This design was run with a modified .lib file in place of the original IHP SG13G2 PDK's. Gate delays, capacitances and power were changed (see the excerpt below), so these are not the results of the original IHP SG13G2. The PDK's .lef, .gds and wire RC files are unchanged.

===== config.mk =====
export PLATFORM = ihp-sg13g2
export DESIGN_NAME = acc_core
export DESIGN_NICKNAME = d
export VERILOG_FILES = /design/src/rtl/acc_core.sv
export SDC_FILE = /design/constraint.sdc
export NUM_CORES = 1
export LEC_CHECK = 0
export ABC_AREA = 0
export BUFFER_PORTS_ARGS = -buffer_cell sg13g2_buf_2
export CAP_MARGIN = 20
export CORE_MARGIN = 25
export CORE_UTILIZATION = 40
export DETAILED_ROUTE_END_ITERATION = 16
export LIB_FILES = /design/modified/sg13g2_stdcell_typ_1p20V_25C.lib
export PLACE_DENSITY_LB_ADDON = 0.12
export SYNTH_ARGS = -nofsm -noshare
export SYNTH_HDL_FRONTEND = slang
export SYNTH_SLANG_ARGS = --single-unit

===== constraint.sdc =====
create_clock -name clock -period 1.37 [get_ports clock]
set_input_delay 0.137 -clock clock [delete_from_list [all_inputs] [get_ports clock]]
set_output_delay 0.137 -clock clock [all_outputs]
set_load 0.01 [all_outputs]

===== src/rtl/acc_core.sv =====
// rtl/acc_core.sv - accumulator core: multi-cycle FSM with register file, external ALU, divider and memory
module acc_core #(
  parameter int          WIDTH    = 8,
  parameter int unsigned RESET_PC = 0
) (
  input  logic             clock,
  input  logic             reset,
  output logic [WIDTH-1:0] address,
  input  logic [WIDTH-1:0] from_mem,
  output logic [WIDTH-1:0] to_mem,
  output logic             mem_req,
  output logic             mem_write,
  input  logic             mem_ready,
  output logic [WIDTH-1:0] A,
  output logic [WIDTH-1:0] B,
  output logic [2:0]       S,
  input  logic [WIDTH-1:0] D,
  output logic [WIDTH-1:0] dA,
  output logic [WIDTH-1:0] dB,
  output logic             div_start,
  input  logic [WIDTH-1:0] Q,
  input  logic             div_complete,
  output logic             halted,
  output logic             illegal
);

  localparam logic [WIDTH-1:0] LP_RESET_PC = WIDTH'(RESET_PC);

  typedef enum logic [2:0] {S_FETCH, S_EXEC, S_MEM, S_DIV, S_HALT} state_t;

  state_t           r_state;
  logic [WIDTH-1:0] r_acc;
  logic [WIDTH-1:0] r_regs [0:7];
  logic [7:0]       r_ir;
  logic             r_run;
  logic             r_div_start;
  logic [WIDTH-1:0] r_da;
  logic [WIDTH-1:0] r_db;
  logic             r_illegal;

  state_t           w_state_nxt;
  logic [WIDTH-1:0] w_acc_nxt;
  logic [WIDTH-1:0] w_pc_nxt;
  logic [7:0]       w_ir_nxt;
  logic             w_rf_we;
  logic             w_enter_div;
  logic             w_illegal_nxt;
  logic [2:0]       w_idx;
  logic [WIDTH-1:0] w_off;

  assign w_idx     = r_ir[2:0];
  assign w_off     = {{(WIDTH-4){r_ir[3]}}, r_ir[3:0]};
  assign A         = r_acc;
  assign B         = r_regs[w_idx];
  assign S         = r_ir[5:3];
  assign dA        = r_da;
  assign dB        = r_db;
  assign div_start = r_div_start;
  assign halted    = (r_state == S_HALT);
  assign illegal   = r_illegal;

  always_comb begin
    w_state_nxt   = r_state;
    w_acc_nxt     = r_acc;
    w_pc_nxt      = r_regs[7];
    w_ir_nxt      = r_ir;
    w_rf_we       = 1'b0;
    w_enter_div   = 1'b0;
    w_illegal_nxt = r_illegal;
    mem_req       = 1'b0;
    mem_write     = 1'b0;
    address       = r_regs[7];
    to_mem        = '0;
    case (r_state)
      S_FETCH: begin
        // r_run keeps the first request off until the first edge after reset
        mem_req = r_run;
        if (r_run && mem_ready) begin
          w_ir_nxt    = from_mem[7:0];
          w_pc_nxt    = r_regs[7] + WIDTH'(1);
          w_state_nxt = S_EXEC;
        end
      end
      S_EXEC: begin
        w_state_nxt = S_FETCH;
        case (r_ir[7:4])
          4'b0000, 4'b0001, 4'b0010, 4'b0011: w_acc_nxt = D;
          4'b0100: w_pc_nxt = r_regs[7] + w_off;
          4'b0101: if (r_acc == '0) w_pc_nxt = r_regs[7] + w_off;
          4'b0110: if (!r_acc[WIDTH-1]) w_pc_nxt = r_regs[7] + w_off;
          4'b1001: begin
            w_state_nxt = S_DIV;
            w_enter_div = 1'b1;
          end
          4'b1010: w_state_nxt = S_HALT;
          4'b1100: w_acc_nxt = {r_acc[WIDTH-1:4], r_ir[3:0]};
          4'b1101: begin
            if (!r_ir[3])         w_acc_nxt = r_regs[w_idx];
            else if (w_idx == 3'd7) w_pc_nxt = r_acc;
            else                  w_rf_we   = 1'b1;
          end
          4'b1110: w_state_nxt = S_MEM;
          4'b1111: ;
          default: begin
            w_illegal_nxt = 1'b1;
            w_state_nxt   = S_HALT;
          end
        endcase
      end
      S_MEM: begin
        mem_req   = 1'b1;
        address   = r_regs[w_idx];
        mem_write = r_ir[3];
        to_mem    = r_ir[3] ? r_acc : '0;
        if (mem_ready) begin
          if (!r_ir[3]) w_acc_nxt = from_mem;
          w_state_nxt = S_FETCH;
        end
      end
      S_DIV: begin
        if (div_complete) begin
          w_acc_nxt   = Q;
          w_state_nxt = S_FETCH;
        end
      end
      default: ;
    endcase
  end

  always_ff @(posedge clock or posedge reset) begin
    if (reset) begin
      r_state     <= S_FETCH;
      r_acc       <= '0;
      for (int i = 0; i < 7; i++) r_regs[i] <= '0;
      r_regs[7]   <= LP_RESET_PC;
      r_ir        <= 8'hFF;
      r_run       <= 1'b0;
      r_div_start <= 1'b0;
      r_da        <= '0;
      r_db        <= '0;
      r_illegal   <= 1'b0;
    end else begin
      r_run       <= 1'b1;
      r_state     <= w_state_nxt;
      r_acc       <= w_acc_nxt;
      r_ir        <= w_ir_nxt;
      r_regs[7]   <= w_pc_nxt;
      if (w_rf_we) r_regs[w_idx] <= r_acc;
      r_div_start <= w_enter_div;
      if (w_enter_div) begin
        r_da <= r_acc;
        r_db <= r_regs[w_idx];
      end
      r_illegal   <= w_illegal_nxt;
    end
  end

endmodule


===== ihp-sg13g2_excerpts/config.mk =====
# From ihp-sg13g2/config.mk (excerpt)
# A value set with ?= is a default, which the design's own settings replace.
export DONT_USE_CELLS += \
sg13g2_lgcp_1 \
sg13g2_sighold \
sg13g2_slgcp_1 \
sg13g2_dfrbp_2
export IO_PLACER_V ?= Metal2
export IO_PLACER_H ?= Metal3
export CORE_MARGIN ?= 17.5
export PLACE_DENSITY ?= 0.65
export MIN_ROUTING_LAYER    ?= Metal2
export MAX_ROUTING_LAYER    ?= Metal5

===== ihp-sg13g2_excerpts/tech.lef =====
# From ihp-sg13g2/lef/sg13g2_tech.lef (excerpt)
LAYER Metal1
  TYPE ROUTING ;
  DIRECTION HORIZONTAL ;
  PITCH 0.42 ;
  WIDTH 0.16 ;
END Metal1
LAYER Metal2
  TYPE ROUTING ;
  DIRECTION VERTICAL ;
  PITCH 0.48 ;
  WIDTH 0.20 ;
END Metal2
LAYER Metal3
  TYPE ROUTING ;
  DIRECTION HORIZONTAL ;
  PITCH 0.42 ;
  WIDTH 0.20 ;
END Metal3
LAYER Metal4
  TYPE ROUTING ;
  DIRECTION VERTICAL ;
  PITCH 0.48 ;
  WIDTH 0.20 ;
END Metal4
LAYER Metal5
  TYPE ROUTING ;
  DIRECTION HORIZONTAL ;
  PITCH 0.42 ;
  WIDTH 0.20 ;
END Metal5
# From ihp-sg13g2/lef/sg13g2_stdcell.lef (excerpt)
SITE CoreSite
  CLASS CORE ;
  SIZE 0.48 BY 3.78 ;
END CoreSite

===== ihp-sg13g2_excerpts/setRC.tcl =====
# From ihp-sg13g2/setRC.tcl (excerpt)
# kohm/um and pF/um, for estimates until the routed wires are extracted.
set_layer_rc -layer Metal2 -resistance 2.53519E-03 -capacitance 1.69121E-04
set_layer_rc -layer Metal3 -resistance 1.54329E-03 -capacitance 1.82832E-04
set_layer_rc -layer Metal4 -resistance 6.31424E-04 -capacitance 1.66454E-04
set_layer_rc -layer Metal5 -resistance 6.84051E-04 -capacitance 8.57431E-05
set_wire_rc -signal -resistance 2.07259E-03 -capacitance 1.73072E-04
set_wire_rc -clock -resistance 2.48603E-03 -capacitance 1.44812E-04

===== ihp-sg13g2_excerpts/modified/cells.lib =====
/* modified .lib (not the original values) */
/* Excerpt of the modified library that the flow read. Cells: for some kinds of gate, the type with
   the most instances after synthesis of run 1. Some cells of the worst setup path after synthesis
   of run 1 are included. Some of that path's arcs have their delay table, with only the index
   points near the path's slews and loads. Where several tables fit an arc's edges, the slowest sets
   its delay; tables that set no delay on this path are left out. The other tables are samples, cut
   to their first index points. Other cells, attributes and tables are omitted. */
/* /design/modified/sg13g2_stdcell_typ_1p20V_25C.lib (modified) */
library (sg13g2_stdcell_typ_1p20V_25C) {
  delay_model : table_lookup;
  capacitive_load_unit (1,pf);
  leakage_power_unit : "1pW";
  time_unit : "1ns";
  voltage_unit : "1V";
  nom_voltage : 1.2;
  power_lut_template (POWER_7x7ds1) {
    variable_1 : input_transition_time;
    variable_2 : total_output_net_capacitance;
  }
  lu_table_template (TIMING_DELAY_7x7ds1) {
    variable_1 : input_net_transition;
    variable_2 : total_output_net_capacitance;
  }
  power_lut_template (passive_POWER_7x1ds1) {
    variable_1 : input_transition_time;
  }
  cell (sg13g2_a21oi_1) {
    area : 9.072;
    cell_leakage_power : 92.7264;
    pin (Y) {
      direction : "output";
      function : "!((A1*A2)+B1)";
      timing () {
        related_pin : "A1";
        timing_sense : negative_unate;
        timing_type : combinational;
        cell_rise (TIMING_DELAY_7x7ds1) {
          index_1 ("0.0186, 0.0966, 0.174");
          index_2 ("0.001, 0.0234, 0.039");
          values ( \
            "0.03659, 0.139388, 0.209614", \
            "0.0566653, 0.164706, 0.235263", \
            "0.0676545, 0.185993, 0.257447" \
          );
        }
      }
    }
    pin (A1) {
      direction : "input";
      capacitance : 0.00316462;
      rise_capacitance : 0.00313522;
      fall_capacitance : 0.00319402;
    }
    pin (A2) {
      direction : "input";
      capacitance : 0.00320196;
      rise_capacitance : 0.00325061;
      fall_capacitance : 0.00315332;
    }
    pin (B1) {
      direction : "input";
      capacitance : 0.0030222;
      rise_capacitance : 0.00309624;
      fall_capacitance : 0.00294818;
    }
  }
  cell (sg13g2_and2_1) {
    area : 9.072;
    cell_leakage_power : 100.455;
    pin (X) {
      direction : "output";
      function : "(A*B)";
      timing () {
        related_pin : "A";
        timing_sense : positive_unate;
        timing_type : combinational;
        cell_rise (TIMING_DELAY_7x7ds1) {
          index_1 ("0.0186, 0.0966, 0.174");
          index_2 ("0.001, 0.0234, 0.039");
          values ( \
            "0.0358006, 0.0729443, 0.0965439", \
            "0.0531831, 0.0908523, 0.114411", \
            "0.0645899, 0.102705, 0.126386" \
          );
        }
      }
    }
    pin (A) {
      direction : "input";
      capacitance : 0.00272054;
      rise_capacitance : 0.00272248;
      fall_capacitance : 0.00271859;
    }
    pin (B) {
      direction : "input";
      capacitance : 0.00271365;
      rise_capacitance : 0.00277077;
      fall_capacitance : 0.00265653;
    }
  }
  cell (sg13g2_buf_1) {
    area : 7.2576;
    cell_leakage_power : 69.4997;
    pin (X) {
      direction : "output";
      function : "A";
    }
    pin (A) {
      direction : "input";
      capacitance : 0.00224076;
      rise_capacitance : 0.0022698;
      fall_capacitance : 0.00221171;
    }
  }
  cell (sg13g2_buf_4) {
    area : 14.5152;
    pin (X) {
      direction : "output";
      function : "A";
      timing () {
        related_pin : "A";
        timing_sense : positive_unate;
        timing_type : combinational;
        cell_fall (TIMING_DELAY_7x7ds1) {
          index_1 ("0.0186, 0.0966, 0.174");
          index_2 ("0.001, 0.0936");
          values ( \
            "0.0368423, 0.0747211", \
            "0.0589086, 0.0973824", \
            "0.0734698, 0.113174" \
          );
        }
      }
    }
    pin (A) {
      direction : "input";
      capacitance : 0.00366513;
      rise_capacitance : 0.00382061;
      fall_capacitance : 0.00350966;
    }
  }
  cell (sg13g2_dfrbpq_1) {
    area : 48.9888;
    cell_leakage_power : 311.415;
    pin (Q) {
      direction : "output";
      function : "IQ";
      timing () {
        related_pin : "CLK";
        timing_sense : non_unate;
        timing_type : rising_edge;
        cell_fall (TIMING_DELAY_7x7ds1) {
          index_1 ("0.0186, 0.0966, 0.174");
          index_2 ("0.001, 0.0234, 0.039");
          values ( \
            "0.132685, 0.179841, 0.209609", \
            "0.165029, 0.212294, 0.242179", \
            "0.186772, 0.234012, 0.263864" \
          );
        }
      }
    }
    pin (CLK) {
      direction : "input";
      capacitance : 0.00271429;
      rise_capacitance : 0.00290996;
      fall_capacitance : 0.002486;
      internal_power () {
        rise_power (passive_POWER_7x1ds1) {
          index_1 ("0.0186, 0.0966, 0.174");
          values ( \
            "0.00972118, 0.00938124, 0.00940447" \
          );
        }
      }
    }
    pin (D) {
      direction : "input";
      capacitance : 0.00139123;
      rise_capacitance : 0.00138134;
      fall_capacitance : 0.00140113;
    }
    pin (RESET_B) {
      direction : "input";
      capacitance : 0.00498493;
      rise_capacitance : 0.00499466;
      fall_capacitance : 0.00497681;
    }
    ff (IQ,IQN) {
      clear : "RESET_B'";
      clocked_on : "CLK";
      next_state : "D";
    }
  }
  cell (sg13g2_inv_1) {
    area : 5.4432;
    cell_leakage_power : 39.692;
    pin (Y) {
      direction : "output";
      function : "!(A)";
      timing () {
        related_pin : "A";
        timing_sense : negative_unate;
        timing_type : combinational;
        cell_rise (TIMING_DELAY_7x7ds1) {
          index_1 ("0.0186, 0.0966, 0.174");
          index_2 ("0.001, 0.0234, 0.039");
          values ( \
            "0.0106936, 0.0441464, 0.0666312", \
            "0.0207134, 0.0662371, 0.0896178", \
            "0.0257188, 0.0837356, 0.109843" \
          );
        }
      }
    }
    pin (A) {
      direction : "input";
      capacitance : 0.00338359;
      rise_capacitance : 0.00344466;
      fall_capacitance : 0.00332254;
    }
  }
  cell (sg13g2_mux2_1) {
    area : 18.144;
    cell_leakage_power : 128.096;
    pin (X) {
      direction : "output";
      function : "(!S*A0)+(S*A1)";
      timing () {
        related_pin : "S";
        timing_sense : negative_unate;
        timing_type : combinational;
        when : "(A0 * !A1)";
        cell_fall (TIMING_DELAY_7x7ds1) {
          index_1 ("0.0966, 0.174, 0.3294");
          index_2 ("0.001, 0.0234");
          values ( \
            "0.139314, 0.192778", \
            "0.156545, 0.209914", \
            "0.181263, 0.234708" \
          );
        }
      }
      internal_power () {
        related_pin : "S";
        rise_power (POWER_7x7ds1) {
          index_1 ("0.0186, 0.0966, 0.174");
          index_2 ("0.001, 0.0234, 0.039");
          values ( \
            "0.00517376, 0.0053907, 0.00540638", \
            "0.0051217, 0.00532764, 0.00536092", \
            "0.00510391, 0.0052695, 0.00530461" \
          );
        }
      }
    }
    pin (A0) {
      direction : "input";
      capacitance : 0.0025303;
      rise_capacitance : 0.00256894;
      fall_capacitance : 0.00249165;
    }
    pin (A1) {
      direction : "input";
      capacitance : 0.002625;
      rise_capacitance : 0.00266348;
      fall_capacitance : 0.00258651;
    }
    pin (S) {
      direction : "input";
      capacitance : 0.00459578;
      rise_capacitance : 0.0046379;
      fall_capacitance : 0.00455367;
    }
  }
  cell (sg13g2_nand2_1) {
    area : 7.2576;
    cell_leakage_power : 61.7467;
    pin (Y) {
      direction : "output";
      function : "!(A*B)";
    }
    pin (A) {
      direction : "input";
      capacitance : 0.00354969;
      rise_capacitance : 0.003601;
      fall_capacitance : 0.00349839;
    }
    pin (B) {
      direction : "input";
      capacitance : 0.00366309;
      rise_capacitance : 0.00380812;
      fall_capacitance : 0.00351805;
    }
  }
  cell (sg13g2_nand4_1) {
    area : 10.8864;
    pin (Y) {
      direction : "output";
      function : "!(A*B*C*D)";
      timing () {
        related_pin : "D";
        timing_sense : negative_unate;
        timing_type : combinational;
        cell_fall (TIMING_DELAY_7x7ds1) {
          index_1 ("0.0186, 0.0966");
          index_2 ("0.001, 0.0234");
          values ( \
            "0.072172, 0.226974", \
            "0.0946508, 0.252287" \
          );
        }
      }
    }
    pin (A) {
      direction : "input";
      capacitance : 0.00353137;
      rise_capacitance : 0.00357004;
      fall_capacitance : 0.00349268;
    }
    pin (B) {
      direction : "input";
      capacitance : 0.00370272;
      rise_capacitance : 0.00382159;
      fall_capacitance : 0.00358384;
    }
    pin (C) {
      direction : "input";
      capacitance : 0.00372576;
      rise_capacitance : 0.00386026;
      fall_capacitance : 0.00359126;
    }
    pin (D) {
      direction : "input";
      capacitance : 0.00368919;
      rise_capacitance : 0.00383916;
      fall_capacitance : 0.00353923;
    }
  }
  cell (sg13g2_nor2_1) {
    area : 7.2576;
    cell_leakage_power : 38.1448;
    pin (Y) {
      direction : "output";
      function : "!(A+B)";
    }
    pin (A) {
      direction : "input";
      capacitance : 0.00380085;
      rise_capacitance : 0.00376523;
      fall_capacitance : 0.00383647;
    }
    pin (B) {
      direction : "input";
      capacitance : 0.00364882;
      rise_capacitance : 0.00374096;
      fall_capacitance : 0.00355668;
    }
  }
  cell (sg13g2_nor2_2) {
    area : 10.8864;
    pin (Y) {
      direction : "output";
      function : "!(A+B)";
      timing () {
        related_pin : "B";
        timing_sense : negative_unate;
        timing_type : combinational;
        cell_rise (TIMING_DELAY_7x7ds1) {
          index_1 ("0.0186, 0.0966, 0.174, 0.3294");
          index_2 ("0.001, 0.0234, 0.039");
          values ( \
            "0.0180153, 0.057604, 0.0840855", \
            "0.0299192, 0.0772804, 0.104356", \
            "0.0360447, 0.0937355, 0.123206", \
            "0.0445396, 0.118898, 0.154678" \
          );
        }
      }
    }
    pin (A) {
      direction : "input";
      capacitance : 0.00725415;
      rise_capacitance : 0.007197;
      fall_capacitance : 0.0073113;
    }
    pin (B) {
      direction : "input";
      capacitance : 0.0070054;
      rise_capacitance : 0.0071889;
      fall_capacitance : 0.00682189;
    }
  }
  cell (sg13g2_o21ai_1) {
    area : 9.072;
    cell_leakage_power : 116.509;
    pin (Y) {
      direction : "output";
      function : "!((A1+A2)*B1)";
      timing () {
        related_pin : "A1";
        timing_sense : negative_unate;
        timing_type : combinational;
        cell_rise (TIMING_DELAY_7x7ds1) {
          index_1 ("0.0186, 0.0966");
          index_2 ("0.001, 0.0234, 0.039");
          values ( \
            "0.0655047, 0.219154, 0.324364", \
            "0.0934413, 0.250911, 0.356399" \
          );
        }
      }
      internal_power () {
        related_pin : "B1";
        rise_power (POWER_7x7ds1) {
          index_1 ("0.0186, 0.0966");
          index_2 ("0.001, 0.0234, 0.039");
          values ( \
            "0.00115651, 0.00150723, 0.00150202", \
            "0.00105178, 0.00134604, 0.00137266" \
          );
        }
      }
    }
    pin (A1) {
      direction : "input";
      capacitance : 0.0030344;
      rise_capacitance : 0.00311776;
      fall_capacitance : 0.00295103;
    }
    pin (A2) {
      direction : "input";
      capacitance : 0.00300654;
      rise_capacitance : 0.00317479;
      fall_capacitance : 0.00283829;
    }
    pin (B1) {
      direction : "input";
      capacitance : 0.00288867;
      rise_capacitance : 0.00296966;
      fall_capacitance : 0.00280768;
    }
  }
  cell (sg13g2_or2_1) {
    area : 9.072;
    cell_leakage_power : 96.5118;
    pin (X) {
      direction : "output";
      function : "(A+B)";
      timing () {
        related_pin : "A";
        timing_sense : positive_unate;
        timing_type : combinational;
        cell_fall (TIMING_DELAY_7x7ds1) {
          index_1 ("0.0186, 0.0966");
          index_2 ("0.001, 0.0234");
          values ( \
            "0.0584188, 0.0991469", \
            "0.0769154, 0.118162" \
          );
        }
      }
    }
    pin (A) {
      direction : "input";
      capacitance : 0.00286375;
      rise_capacitance : 0.00285279;
      fall_capacitance : 0.0028747;
    }
    pin (B) {
      direction : "input";
      capacitance : 0.00266466;
      rise_capacitance : 0.00272479;
      fall_capacitance : 0.00260451;
    }
  }
  cell (sg13g2_tiehi) {
    area : 7.2576;
    cell_leakage_power : 24.9684;
    pin (L_HI) {
      direction : "output";
      function : "1";
    }
  }
  cell (sg13g2_xnor2_1) {
    area : 14.5152;
    cell_leakage_power : 171.395;
    pin (Y) {
      direction : "output";
      function : "!(A^B)";
      timing () {
        related_pin : "A";
        timing_sense : non_unate;
        timing_type : combinational;
        cell_rise (TIMING_DELAY_7x7ds1) {
          index_1 ("0.0186, 0.0966, 0.174");
          index_2 ("0.001, 0.0234, 0.039");
          values ( \
            "0.0380773, 0.13049, 0.193443", \
            "0.0573565, 0.153008, 0.216215", \
            "0.069333, 0.172457, 0.23621" \
          );
        }
      }
    }
    pin (A) {
      direction : "input";
      capacitance : 0.00562179;
      rise_capacitance : 0.00565498;
      fall_capacitance : 0.0055886;
    }
    pin (B) {
      direction : "input";
      capacitance : 0.00508831;
      rise_capacitance : 0.00510961;
      fall_capacitance : 0.00506701;
    }
  }
}

(results with the modified .lib)
Word-level counts from Yosys, hierarchy flattened
Index checks and enable logic that the tools add are counted.
Widths: inputs -> output; s select.
{"block": "classes", "addsub": 2, "n_lt_le_gt_ge": 2, "eq_ne": 25, "n_mux": 36, "n_bitwise": 2, "reduce_logical": 15}
{"cell": "$mux 8", "n": 16}
{"cell": "$bwmux 64", "n": 1}
{"cell": "$pmux 8 s3", "n": 2}
{"cell": "$pmux 8 s4", "n": 1}
{"cell": "$bmux 8 s3", "n": 1}
{"cell": "$demux 8 s3", "n": 1}
{"cell": "$eq 4x4->1 const B", "n": 6}
{"cell": "$pmux 8 s2", "n": 1}
{"cell": "$reduce_or 13->1", "n": 1}
{"cell": "$eq 4x3->1 const B", "n": 3}
{"cell": "$pmux 3 s4", "n": 1}
{"cell": "$ne 2x2->1 const B", "n": 5}
{"cell": "$reduce_or 10->1", "n": 1}
{"cell": "$mux 3", "n": 3}
{"cell": "$pmux 3 s3", "n": 1}
{"cell": "$add 8x1->8 const B", "n": 1}
{"cell": "$add 8x8->8", "n": 1}
{"cell": "$eq 4x2->1 const B", "n": 2}
{"cell": "$logic_not 8->1", "n": 1}
{"cell": "$mux 1", "n": 7}
{"cell": "$reduce_and 7->1", "n": 1}
{"cell": "$eq 3x2->1 const B", "n": 2}
{"cell": "$eq 3x3->1 const B", "n": 2}
{"cell": "$reduce_and 6->1", "n": 1}
{"cell": "18 further kinds", "n": 20}
{"block": "totals", "ff_bits": 102, "input_bits": 28, "out_inout_bits": 56, "word_cells": 99}

Longest topological paths before layout
Gate-level depths: netlist of run 1.
{"block": "logic_depth", "ltp_word": 7, "ltp_mapped": 9}

Worst setup path after synthesis of run 1
OpenSTA, ideal clock, no wires.
{"block": "synth_path", "path_type": "reg2reg", "startpoint": "reg r_state[2]", "endpoint": "reg r_regs[11] (netlist name)", "setup_time_ns": 0.103, "arrival_ns": 0.878, "t_required_ns": 1.267, "path_slack_ns": 0.390, "path_stages_with_launch": 8, "synth_period_minus_slack_ns": 0.980, "cell_sequence": "dfrbpq_1 > buf_8 > or2_1 > buf_4 > nor2_2 > nand4_1 > nor2_2 > mux2_1"}
{"block": "synth_between", "elab_chain_len": 2}
{"item": "from (decl)", "line_no": "31", "rtl": "state_t r_state;"}
{"item": "from (signal assigned)", "line_no": "144", "rtl": "r_state <= w_state_nxt;"}
{"item": "$eq 3x1->1", "line_no": "74", "rtl": "case (r_state)"}
{"item": "$mux 1", "line_no": "74"}
{"item": "to (signal, indexed assignment)", "line_no": "148", "rtl": "if (w_rf_we) r_regs[w_idx] <= r_acc;"}
{"item": "to (decl)", "line_no": "33", "rtl": "logic [WIDTH-1:0] r_regs [0:7];"}
Every way passes these cells.
A chain may end at the register's enable or synchronous reset.

Worst setup path after layout of run 1
{"block": "layout_path", "startpoint": "reg r_ir[1]", "endpoint": "out address[0]"}
{"block": "layout_between", "elab_chain_len": 5}
{"item": "from (decl)", "line_no": "34", "rtl": "logic [7:0] r_ir;"}
{"item": "from (signal assigned)", "line_no": "146", "rtl": "r_ir <= w_ir_nxt;"}
{"item": "$not 3->4 (implied by the code)", "line_no": "112", "rtl": "address = r_regs[w_idx];"}
{"item": "$bmux 8 s3", "line_no": "112"}
{"item": "$mux 8 (implied by the code) (2 in a row)", "line_no": "112"}
{"item": "$mux 8", "line_no": "74"}
{"item": "to (decl)", "line_no": "8", "rtl": "output logic [WIDTH-1:0] address,"}
Every way passes these cells. The select of a mux whose other input is x is not followed.

Cells and area after synthesis of run 1, for the excerpt's cell types
{"cell": "dfrbpq_1", "n": 102, "area_um2": 4996.9}
{"cell": "mux2_1", "n": 95, "area_um2": 1723.7}
{"cell": "o21ai_1", "n": 45, "area_um2": 408.2}
{"cell": "nand2_1", "n": 44, "area_um2": 319.3}
{"cell": "buf_1", "n": 39, "area_um2": 283.0}
{"cell": "a21oi_1", "n": 27, "area_um2": 244.9}
{"cell": "nor2_1", "n": 23, "area_um2": 166.9}
{"cell": "and2_1", "n": 18, "area_um2": 163.3}
{"cell": "inv_1", "n": 17, "area_um2": 92.5}
{"cell": "nor2_2", "n": 8, "area_um2": 87.1}
{"cell": "xnor2_1", "n": 7, "area_um2": 101.6}
{"cell": "nand4_1", "n": 6, "area_um2": 65.3}
{"cell": "or2_1", "n": 6, "area_um2": 54.4}
{"cell": "buf_4", "n": 4, "area_um2": 58.1}
{"cell": "tiehi", "n": 1, "area_um2": 7.3}
{"cell": "types not in the excerpt (19)", "n": 121, "area_um2": 1568.8}
{"cell": "all cells", "n": 563, "area_um2": 10341.4}

Cell delays on the worst setup path before layout of run 1
OpenSTA, ideal clock, no wires.
{"block": "synth_launch", "path_type": "reg2reg", "launch_clock_arrival_ns": 0.0000}
{"cell": "dfrbpq_1", "pins": "CLK to Q", "edges": "rise to fall", "in_slew_ns": 0.0000, "fanout": 1, "load_cap_pF": 0.0083, "arc_delay_ns": 0.1404}
{"cell": "buf_8", "pins": "A to X", "edges": "fall to fall", "in_slew_ns": 0.0306, "fanout": 8, "load_cap_pF": 0.0263, "arc_delay_ns": 0.0458}
{"cell": "or2_1", "pins": "A to X", "edges": "fall to fall", "in_slew_ns": 0.0152, "fanout": 1, "load_cap_pF": 0.0035, "arc_delay_ns": 0.0622}
{"cell": "buf_4", "pins": "A to X", "edges": "fall to fall", "in_slew_ns": 0.0185, "fanout": 6, "load_cap_pF": 0.0243, "arc_delay_ns": 0.0464}
{"cell": "nor2_2", "pins": "B to Y", "edges": "fall to rise", "in_slew_ns": 0.0197, "fanout": 10, "load_cap_pF": 0.0357, "arc_delay_ns": 0.0788}
{"cell": "nand4_1", "pins": "D to Y", "edges": "rise to fall", "in_slew_ns": 0.0944, "fanout": 3, "load_cap_pF": 0.0205, "arc_delay_ns": 0.2309}
{"cell": "nor2_2", "pins": "B to Y", "edges": "fall to rise", "in_slew_ns": 0.2210, "fanout": 8, "load_cap_pF": 0.0371, "arc_delay_ns": 0.1289}
{"cell": "mux2_1", "pins": "S to X", "edges": "rise to fall", "in_slew_ns": 0.1139, "fanout": 1, "load_cap_pF": 0.0014, "arc_delay_ns": 0.1441}
{"block": "synth_capture", "arrival_ns": 0.8775, "t_required_ns": 1.2670, "path_slack_ns": 0.3895}

(results with the modified .lib)
==> impl_metrics.tcl, run 1 <==
set metrics [dict create \
    status "finished with violations" \
    violations "max-fanout violations" \
    post_route_cells_drive_above_1_share 0.186 \
    tns_ns 0 \
    synthCells 563 \
    max_freq_mhz 785 \
    p_leak_uw 0.421 \
    grt_use_total 0.0783 \
    port_buffers 83 \
    synth_seq_area_share 0.483 \
    r2r_start "r_state[0]" \
    synth_area_leaders "dfrbpq_1 48%, mux2_1 17%, o21ai_1 3.9%, nand2_1 3.1%, mux4_1 2.9%" \
    num_tap_cells 0 \
    top_layer "Metal5" \
    num_rows 42 \
    worst_path_most_repeated_cell "buf_2" \
    grt_pass1_wl_um 38300 \
    fanout_violations 1 \
    relSlewSlack 0.863 \
    clock_path_buffers 2 \
    drv_cap 0 \
    ir_drop_mv 18.5 \
    netlist_area_um2 10300 \
    rr_endpoint "A[1]" \
    min_path_cells 2 \
    cts_made_buffers 17 \
    arrival_ns 1.14 \
    fin_skew_ns 0.0106 \
    period_minus_slack_ns 1.27 \
    gr-total-overflow 0 \
    routed_wl_um 25700 \
    finalMaxSlewViolations 0 \
    startpoint_type "flip-flop" \
    drt_iter0_drc 338 \
    drt-pass1-iter-count 5 \
    cp_max_fo 7 \
    core_um2 25500 \
    endpoint_kind "output port" \
    min_from "from_mem[3]" \
    cpLargestDelayFamily "simple AND/OR/NAND/NOR gates" \
    place.gp.congestion 0.497 \
    hold_viol_final 0 \
    detail_route.wl_per_cell_um 37.1 \
    grt_max_degree 17 \
    fin_nets 713 \
    wl_metal3_um 11000 \
    hold_path.class "in -> reg" \
    cts_setup_buffers 0 \
    holdPathEnd "r_ir[3]" \
    area_growth_pct 16.3 \
    finalSetupViolCount 0 \
    viasPerCell 6.78 \
    dieWidth_um 211 \
    antenna_found_initial 0 \
    wl_metal2_um 13700 \
    drc 0 \
    pin_count 84 \
    power_uw 11300 \
    syn_avg_cell_area_um2 18.4 \
    synth-main-ff-cell "dfrbpq_1" \
    synth.distinct_cells 34 \
    vias 4700 \
    cp_num_buf_inv 3 \
    ys_ff_latch 102 \
    cts.clk_slew.worst_paths_ns 0.02 \
    yosys.area.top_type "dfrbpq_1" \
    worst-setup-path-type "reg -> out" \
    crit_chain "buf_2 > buf_1 > mux2_1 > a22oi_1 > nand2b_1 > nand2_2 > nand2_1 > o21ai_1 > buf_2" \
    cp_slowest_stage_delay_ns 0.19 \
    syn_nets 591 \
    netlist.area_leader.share 0.483 \
    critPathRequiredTime_ns 1.23 \
    grt_pass1_vias 5007 \
    finalCritPeriodShare 0.930 \
    synth_warnings 1 \
    worstMarginPinSlew_ns 0.344 \
    cts_sinks 102 \
    reg2reg_depth 7 \
    power.density_nw_per_um2 937 \
    cts_tree "built" \
    insertedDiodeCount 0 \
    crit_slowest_cell "dfrbpq_2" \
    die-area_um2 44400 \
    die_h_um 211 \
    clock_latency_ns 0.17 \
    regToRegSetupSlack_ns 0.23 \
    htreeDepth 4 \
    grt_setup_unrepaired "false" \
    root_buffer "buf_8" \
    ant_nets 0 \
    wl_metal4_um 1010 \
    initial_utilization 0.406 \
    dpl.hpwl_um 20300 \
]
==> final cells by class <==
class / instances / area [um2]
fill: 1512 / 13400
sequential: 102 / 5000
multi-input combinational: 388 / 4770
timing repair buffer: 157 / 1310
clock buffer: 27 / 840
inverter: 18 / 99.8
tie: 1 / 7.26
==> where the power goes <==
part | switching (uW) | internal (uW)
Sequential | 539 | 4510
Combinational | 2440 | 1240
Clock | 902 | 1650
Total | 3880 | 7400
==> synth_stat cells, types with 11 or more instances <==
library cell / instances
a22oi_1: 17
and2_1: 18
mux2_1: 95
dfrbpq_1: 102
a21oi_1: 27
o21ai_1: 45
inv_1: 17
nor2_1: 23
buf_1: 39
nand2_1: 44
nor3_1: 16
a221oi_1: 14
nor2b_1: 11
nand2b_1: 11
==> how the worst max path moves through the flow <==
| stage | start | endpoint | slack (ns) | depth (start not counted) |
|---|---|---|---|---|
| 2_1_floorplan | reset | A[0] | 0.17 | 1 |
| 3_3_place_gp | r_ir[1] | address[0] | 0.20 | 9 |
| 3_5_place_dp | r_ir[1] | address[0] | 0.18 | 9 |
| 4_1_cts | r_ir[1] | address[0] | 0.04 | 9 |
| 5_1_grt | r_ir[0] | address[1] | 0.001 | 8 |
| 6_report | r_ir[1] | address[0] | 0.1 | 9 |
==> metal layers <==
metal	GRT usage	up-vias
Metal1	-	2333
Metal2	0.198	2218
Metal4	0.00246	2
Metal3	0.121	147
Metal5	0	-
==> cell usage in the layout (no fill, tap or decap) <==
cell | synthesis | final
a21o_1 | 7 | 7
nand4_1 | 6 | 6
and4_1 | 1 | 1
inv_1 | 17 | 17
nand2b_1 | 11 | 11
nor2_2 | 8 | 8
nor2_1 | 23 | 23
inv_2 | 1 | 1
mux4_1 | 8 | 8
or3_1 | 2 | 2
o21ai_1 | 45 | 45
nand3_1 | 10 | 10
buf_8 | 2 | 2
buf_1 | 39 | 71
nand2_1 | 44 | 43
xor2_1 | 1 | 1
buf_16 | 0 | 16
nor4_2 | 2 | 2
and2_1 | 18 | 18
or4_1 | 4 | 4
or2_1 | 6 | 6
dfrbpq_2 | 0 | 2
nor2b_1 | 11 | 11
nand3b_1 | 1 | 1
tiehi | 1 | 1
nor4_1 | 2 | 2
nor3_1 | 16 | 16
nor2b_2 | 2 | 2
a21oi_1 | 27 | 27
a221oi_1 | 14 | 14
xnor2_1 | 7 | 7
buf_2 | 9 | 95
mux2_1 | 95 | 95
a22oi_1 | 17 | 17
nand2_2 | 0 | 1
dfrbpq_1 | 102 | 100
==> cell families after synthesis <==
group,share of synthesized area
AND/OR/NAND/NOR,0.144
multiplexers,0.196
other,0.000702
flip-flops,0.483
XOR/XNOR,0.0112
buffers and inverters,0.0551
AO/OA/AOI/OAI,0.109
==> sequential cells by signal (all words and copies together) (netlist names) <==
signal,count
r_run,1
dB,8
r_ir,8
r_regs,64
A,8
div_start,1
r_state,3
illegal,1
dA,8
==> per-stage QoR <==
step,instances,util,setup slack [ns],hold WS (ns),cell area [um2]
final,693,0.473,0.0956,0.0877,12000
after global routing,693,0.473,0.00137,0.0678,12000
after CTS,693,0.472,0.0355,0.0691,12000
after detailed placement,666,0.439,0.178,0.225,11200
after global placement,666,0.439,0.196,0.221,11200
after floorplan,563,-,0.173,0.211,10300
==> what timing repair did <==
item	in CTS	in global routing
resized for setup	1	3
setup endpoints to repair	1	2
hold buffers	0	0
pin swaps	0	0
(Power assumes the default switching activity.)
==> run 2, diff against run 1 <==
ABC_CLOCK_PERIOD_IN_PS = 1200   (was default)
CAP_MARGIN = default   (was 20)
clock period = 1.2 ns   (was 1.37 ns; I/O delays follow)
(results with the modified .lib)
==> impl_metrics.tcl, run 2 (same netlist as run 1, synthesis figures left out) <==
set metrics [dict create \
    ir_drop_mv 16.2 \
    die_h_um 211 \
    cts.clk_slew.worst_paths_ns 0.02 \
    drt_iter0_drc 382 \
    core_um2 25500 \
    fin_nets 733 \
    vias 4796 \
    place.gp.congestion 0.498 \
    placed_area_um2 11300 \
    viasPerCell 6.73 \
    area_growth_pct 18.1 \
    worst_path_most_repeated_cell "buf_2" \
    dieWidth_um 211 \
    port_buffers 83 \
    power.density_nw_per_um2 1070 \
    cp_max_fo 8 \
    dpl.hpwl_um 20500 \
    hold_path.class "in -> reg" \
    crit_chain "buf_4 > buf_2 > mux2_1 > a22oi_1 > nand2b_2 > nand2_2 > nand2_1 > o21ai_1 > buf_2" \
    period_minus_slack_ns 1.12 \
    drc 0 \
    cts_sinks 102 \
    max_flop_register "r_regs" \
    htreeDepth 4 \
    post_route_cells_drive_above_1_share 0.199 \
    fanout_violations 1 \
    largest_reg_flops 64 \
    antenna_found_initial 0 \
    finalMaxSlewViolations 0 \
    ant_nets 0 \
    die-area_um2 44400 \
    cpLargestDelayFamily "buffers and inverters" \
    worst-setup-path-type "reg -> out" \
    final_area_um2 12200 \
    grt_pass1_wl_um 38300 \
    startpoint_type "flip-flop" \
    grt_use_total 0.0780 \
    fin_skew_ns 0.00336 \
    routed_wl_um 25700 \
    grt_max_degree 17 \
    clock_path_buffers 2 \
    final_cell_mix "100 x dfrbpq_1, 100 x buf_2, 93 x mux2_1, 83 x buf_1, 45 x o21ai_1" \
    insertedDiodeCount 0 \
    max_freq_mhz 894 \
    stdcell_count 713 \
    arrival_ns 1.00 \
    crit_slowest_cell "dfrbpq_1" \
    tns_ns 0 \
    critPathRequiredTime_ns 1.08 \
    p_leak_uw 0.420 \
    drv_cap 0 \
    num_rows 42 \
    finalSetupViolCount 0 \
    root_buffer "buf_8" \
    num_tap_cells 0 \
    clock_latency_ns 0.17 \
    dp_cells 681 \
    drt-pass1-iter-count 4 \
    cts_made_buffers 17 \
    status "finished with violations" \
    hold_viol_final 0 \
    power_uw 13100 \
    pin_count 84 \
    cts_tree "built" \
    worstMarginPinSlew_ns 0.245 \
    pre_cts_ws_ns 0.113 \
    initial_utilization 0.406 \
    gr-total-overflow 0 \
    cp_slowest_stage_delay_ns 0.15 \
    endpoint_kind "output port" \
    violations "max-fanout violations" \
    nFillCells 1470 \
    finalWorstSetupSlack_ns 0.0814 \
    grt_pass1_vias 5024 \
    relSlewSlack 0.902 \
    grt_setup_unrepaired "false" \
    detail_route.wl_per_cell_um 36.1 \
    cp_num_buf_inv 3 \
    finalCritPeriodShare 0.932 \
]
[run 2: stage by stage]
stage | hold slack, ns | utilization
6_report | 0.0709 | 0.480
2_1_floorplan | 0.194 | -
3_3_place_gp | 0.220 | 0.444
4_1_cts | 0.0555 | 0.477
5_1_grt | 0.0569 | 0.480
3_5_place_dp | 0.223 | 0.444
[run 2: metal layers]
layer	vias up	wire length (um)	track usage
Metal5	-	11	0
Metal2	2277	13700	0.196
Metal1	2383	-	-
Metal4	4	978	0.00452
Metal3	132	11100	0.120
[run 2: final cells by class]
| class | count | area, um2 | area share |
|---|---|---|---|
| multi-input cells | 388 | 4790 | 0.392 |
| tie cells | 1 | 7.26 | 0.000594 |
| repair buffers | 177 | 1480 | 0.121 |
| clock buffers | 27 | 840 | 0.0688 |
| inverters | 18 | 99.8 | 0.00817 |
| flip-flops and latches | 102 | 5000 | 0.410 |
[run 2: worst reg2reg max path, delay by kind of cell (launching register included)]
kind          cells  stage delay (ns)
simple gates      4             0.40
buf+inv           2             0.22
flops             1             0.19
mux               1             0.16
[run 2: path summary, 6_finish.rpt]
kind	startpoint	slack (ns)	endpoint	depth (start not counted)
max in group asynchronous	reset	0.66	r_regs[22]	5
worst min register to register	illegal	0.23	illegal	2
worst min-delay path	from_mem[0]	0.07	r_ir[0]	2
worst max register to register	r_ir[7]	0.13	r_regs[39]	7
worst max-delay path	r_ir[1]	0.08	address[0]	9
min in group asynchronous	reset	0.18	r_regs[15]	2
[run 2: report_power, final]
part | internal, uW | switching (uW)
Sequential | 5150 | 537
Clock | 1880 | 1030
Combinational | 1550 | 2900
Total | 8580 | 4470
[run 2: repair_timing]
action	in CTS	in global routing
pin swaps	0	1
endpoints found under the setup margin	4	8
resized for setup	3	9
hold buffers	0	0
setup buffers	1	4
==> run 3, diff against run 2 <==
RECOVER_POWER = 25   (was default)
SETUP_SLACK_MARGIN = 0.5   (was default)
(results with the modified .lib)
==> impl_metrics.tcl, run 3 (same netlist as run 1, synthesis figures left out) <==
set metrics [dict create \
    grt_use_total 0.0815 \
    cp_max_fo 5 \
    hold_viol_final 0 \
    tns_ns 0 \
    nFillCells 1330 \
    detail_route.wl_per_cell_um 33.9 \
    relSlewSlack 0.914 \
    endpoint_kind "output port" \
    cpLargestDelayFamily "multiplexers" \
    worst-setup-path-type "reg -> out" \
    grt_setup_unrepaired "true" \
    hold_path.class "in -> reg" \
    num_tap_cells 0 \
    grt_pass1_vias 5263 \
    multi_input_area_um2 4940 \
    crit_slowest_cell "dfrbpq_2" \
    min_path_cells 2 \
    grt_pass1_wl_um 40200 \
    regToRegSetupSlack_ns 0.13 \
    gr-total-overflow 0 \
    post_route_cells_drive_above_1_share 0.327 \
    drv_cap 0 \
    die_h_um 211 \
    hold_buffers 0 \
    area_growth_pct 38.2 \
    antenna_found_initial 0 \
    cts.clk_slew.worst_paths_ns 0.02 \
    insertedDiodeCount 0 \
    cts_sinks 102 \
    max_freq_mhz 920 \
    clock_path_buffers 2 \
    holdPathEnd "r_ir[3]" \
    p_sw_uw 5020 \
    final_cell_mix "125 x buf_2, 124 x buf_1, 91 x mux2_1, 88 x dfrbpq_1, 47 x buf_8" \
    seqCellArea_um2 5020 \
    fin_skew_ns 0.0160 \
    p_seq_frac 0.382 \
    cp_num_buf_inv 2 \
    crit_cells 7 \
    cts_made_buffers 17 \
    grt_max_degree 17 \
    cts_tree "built" \
    startpoint "r_ir[2]" \
    port_buffers 83 \
    drt_iter0_drc 379 \
    viasPerCell 6.37 \
    critPathRequiredTime_ns 1.08 \
    arrival_ns 0.97 \
    cp_slowest_stage_delay_ns 0.17 \
    dieWidth_um 211 \
    drt-pass1-iter-count 5 \
    initial_utilization 0.406 \
    r2r_start "r_ir[1]" \
    rr_endpoint "A[0]" \
    power.density_nw_per_um2 1040 \
    status "finished with violations" \
    pin_count 84 \
    finalMaxSlewViolations 0 \
    routed_wl_um 28300 \
    worstMarginPinSlew_ns 0.215 \
    ant_nets 0 \
    reg2reg_depth 13 \
    stdcell_count 834 \
    place.gp.congestion 0.497 \
    root_buffer "buf_8" \
    power_frac_comb 0.418 \
    internal_power_uw 9880 \
    clock_latency_ns 0.18 \
    startpoint_type "flip-flop" \
    finalCritPeriodShare 0.906 \
    dpl.hpwl_um 20700 \
    dp_cells 675 \
    ir_drop_mv 14.9 \
    switching_share 0.337 \
    violations "max-fanout violations" \
    min_from "from_mem[3]" \
    final_common_cell "buf_2" \
    die-area_um2 44400 \
    p_leak_uw 0.396 \
    fanout_violations 1 \
    vias 5311 \
    drc 0 \
    largest_reg_flops 64 \
    period_minus_slack_ns 1.09 \
    fin_nets 849 \
    htreeDepth 4 \
    core_um2 25500 \
    finalSetupViolCount 0 \
    max_flop_register "r_regs" \
    power.share.clock 0.200 \
    crit_chain "buf_2 > mux2_1 > a221oi_1 > a21o_1 > o21ai_1 > mux2_1 > buf_2" \
    num_rows 42 \
]
## run 3: cell count changes in the layout (fill, tap and decap cells not counted), sizes merged
cell	change
buf	+121
## run 3: routing by layer
metal / global-route usage / wire length, um / share of wire
Metal3: 0.124 / 11700 / 0.41
Metal5: 0 / 0 / 0
Metal4: 0.00658 / 1560 / 0.055
Metal2: 0.205 / 15100 / 0.53
## run 3: worst max path at each step
stage / to / slack [ns]
final: address[1] / 0.11
after detailed placement: A[7] / 0.09
after global placement: A[7] / 0.1
after floorplan: r_regs[11] / 0.23
after global routing: address[1] / 0.08
after CTS: address[0] / 0.13
## run 3: what timing repair did
item	CTS	global route
gates resized for setup	67	98
setup buffers	63	64
pin swaps	26	45
endpoints found under the setup margin	128	130
## run 3: layout make-up
| type | count | area share |
|---|---|---|
| clock buffers | 32 | 0.0613 |
| inverters | 18 | 0.00762 |
| multi-input cells | 388 | 0.346 |
| flip-flops and latches | 102 | 0.351 |
| tie cells | 1 | 0.000508 |
| repair buffers | 293 | 0.233 |
## run 3: power groups by stage
| stage | Clock (uW) | Combinational (uW) | Sequential (uW) |
|---|---|---|---|
| after floorplan | 0 | 3190 | 5430 |
| after global placement | 0 | 4340 | 5780 |
| after detailed placement | 0 | 4350 | 5780 |
| after CTS | 3010 | 5240 | 5720 |
| after global routing | 3150 | 6750 | 5770 |
| final | 2970 | 6230 | 5690 |
## run 3: metrics by stage
step,utilization,instance area (um2),setup slack (ns),hold WS [ns],total power [uW]
after floorplan,-,10700,0.231,0.194,8630
after global placement,0.446,11300,0.0955,0.225,10100
after detailed placement,0.446,11300,0.0943,0.232,10100
after CTS,0.517,13200,0.133,0.0541,14000
after global routing,0.562,14300,0.0805,0.0643,15700
final,0.562,14300,0.113,0.0654,14900
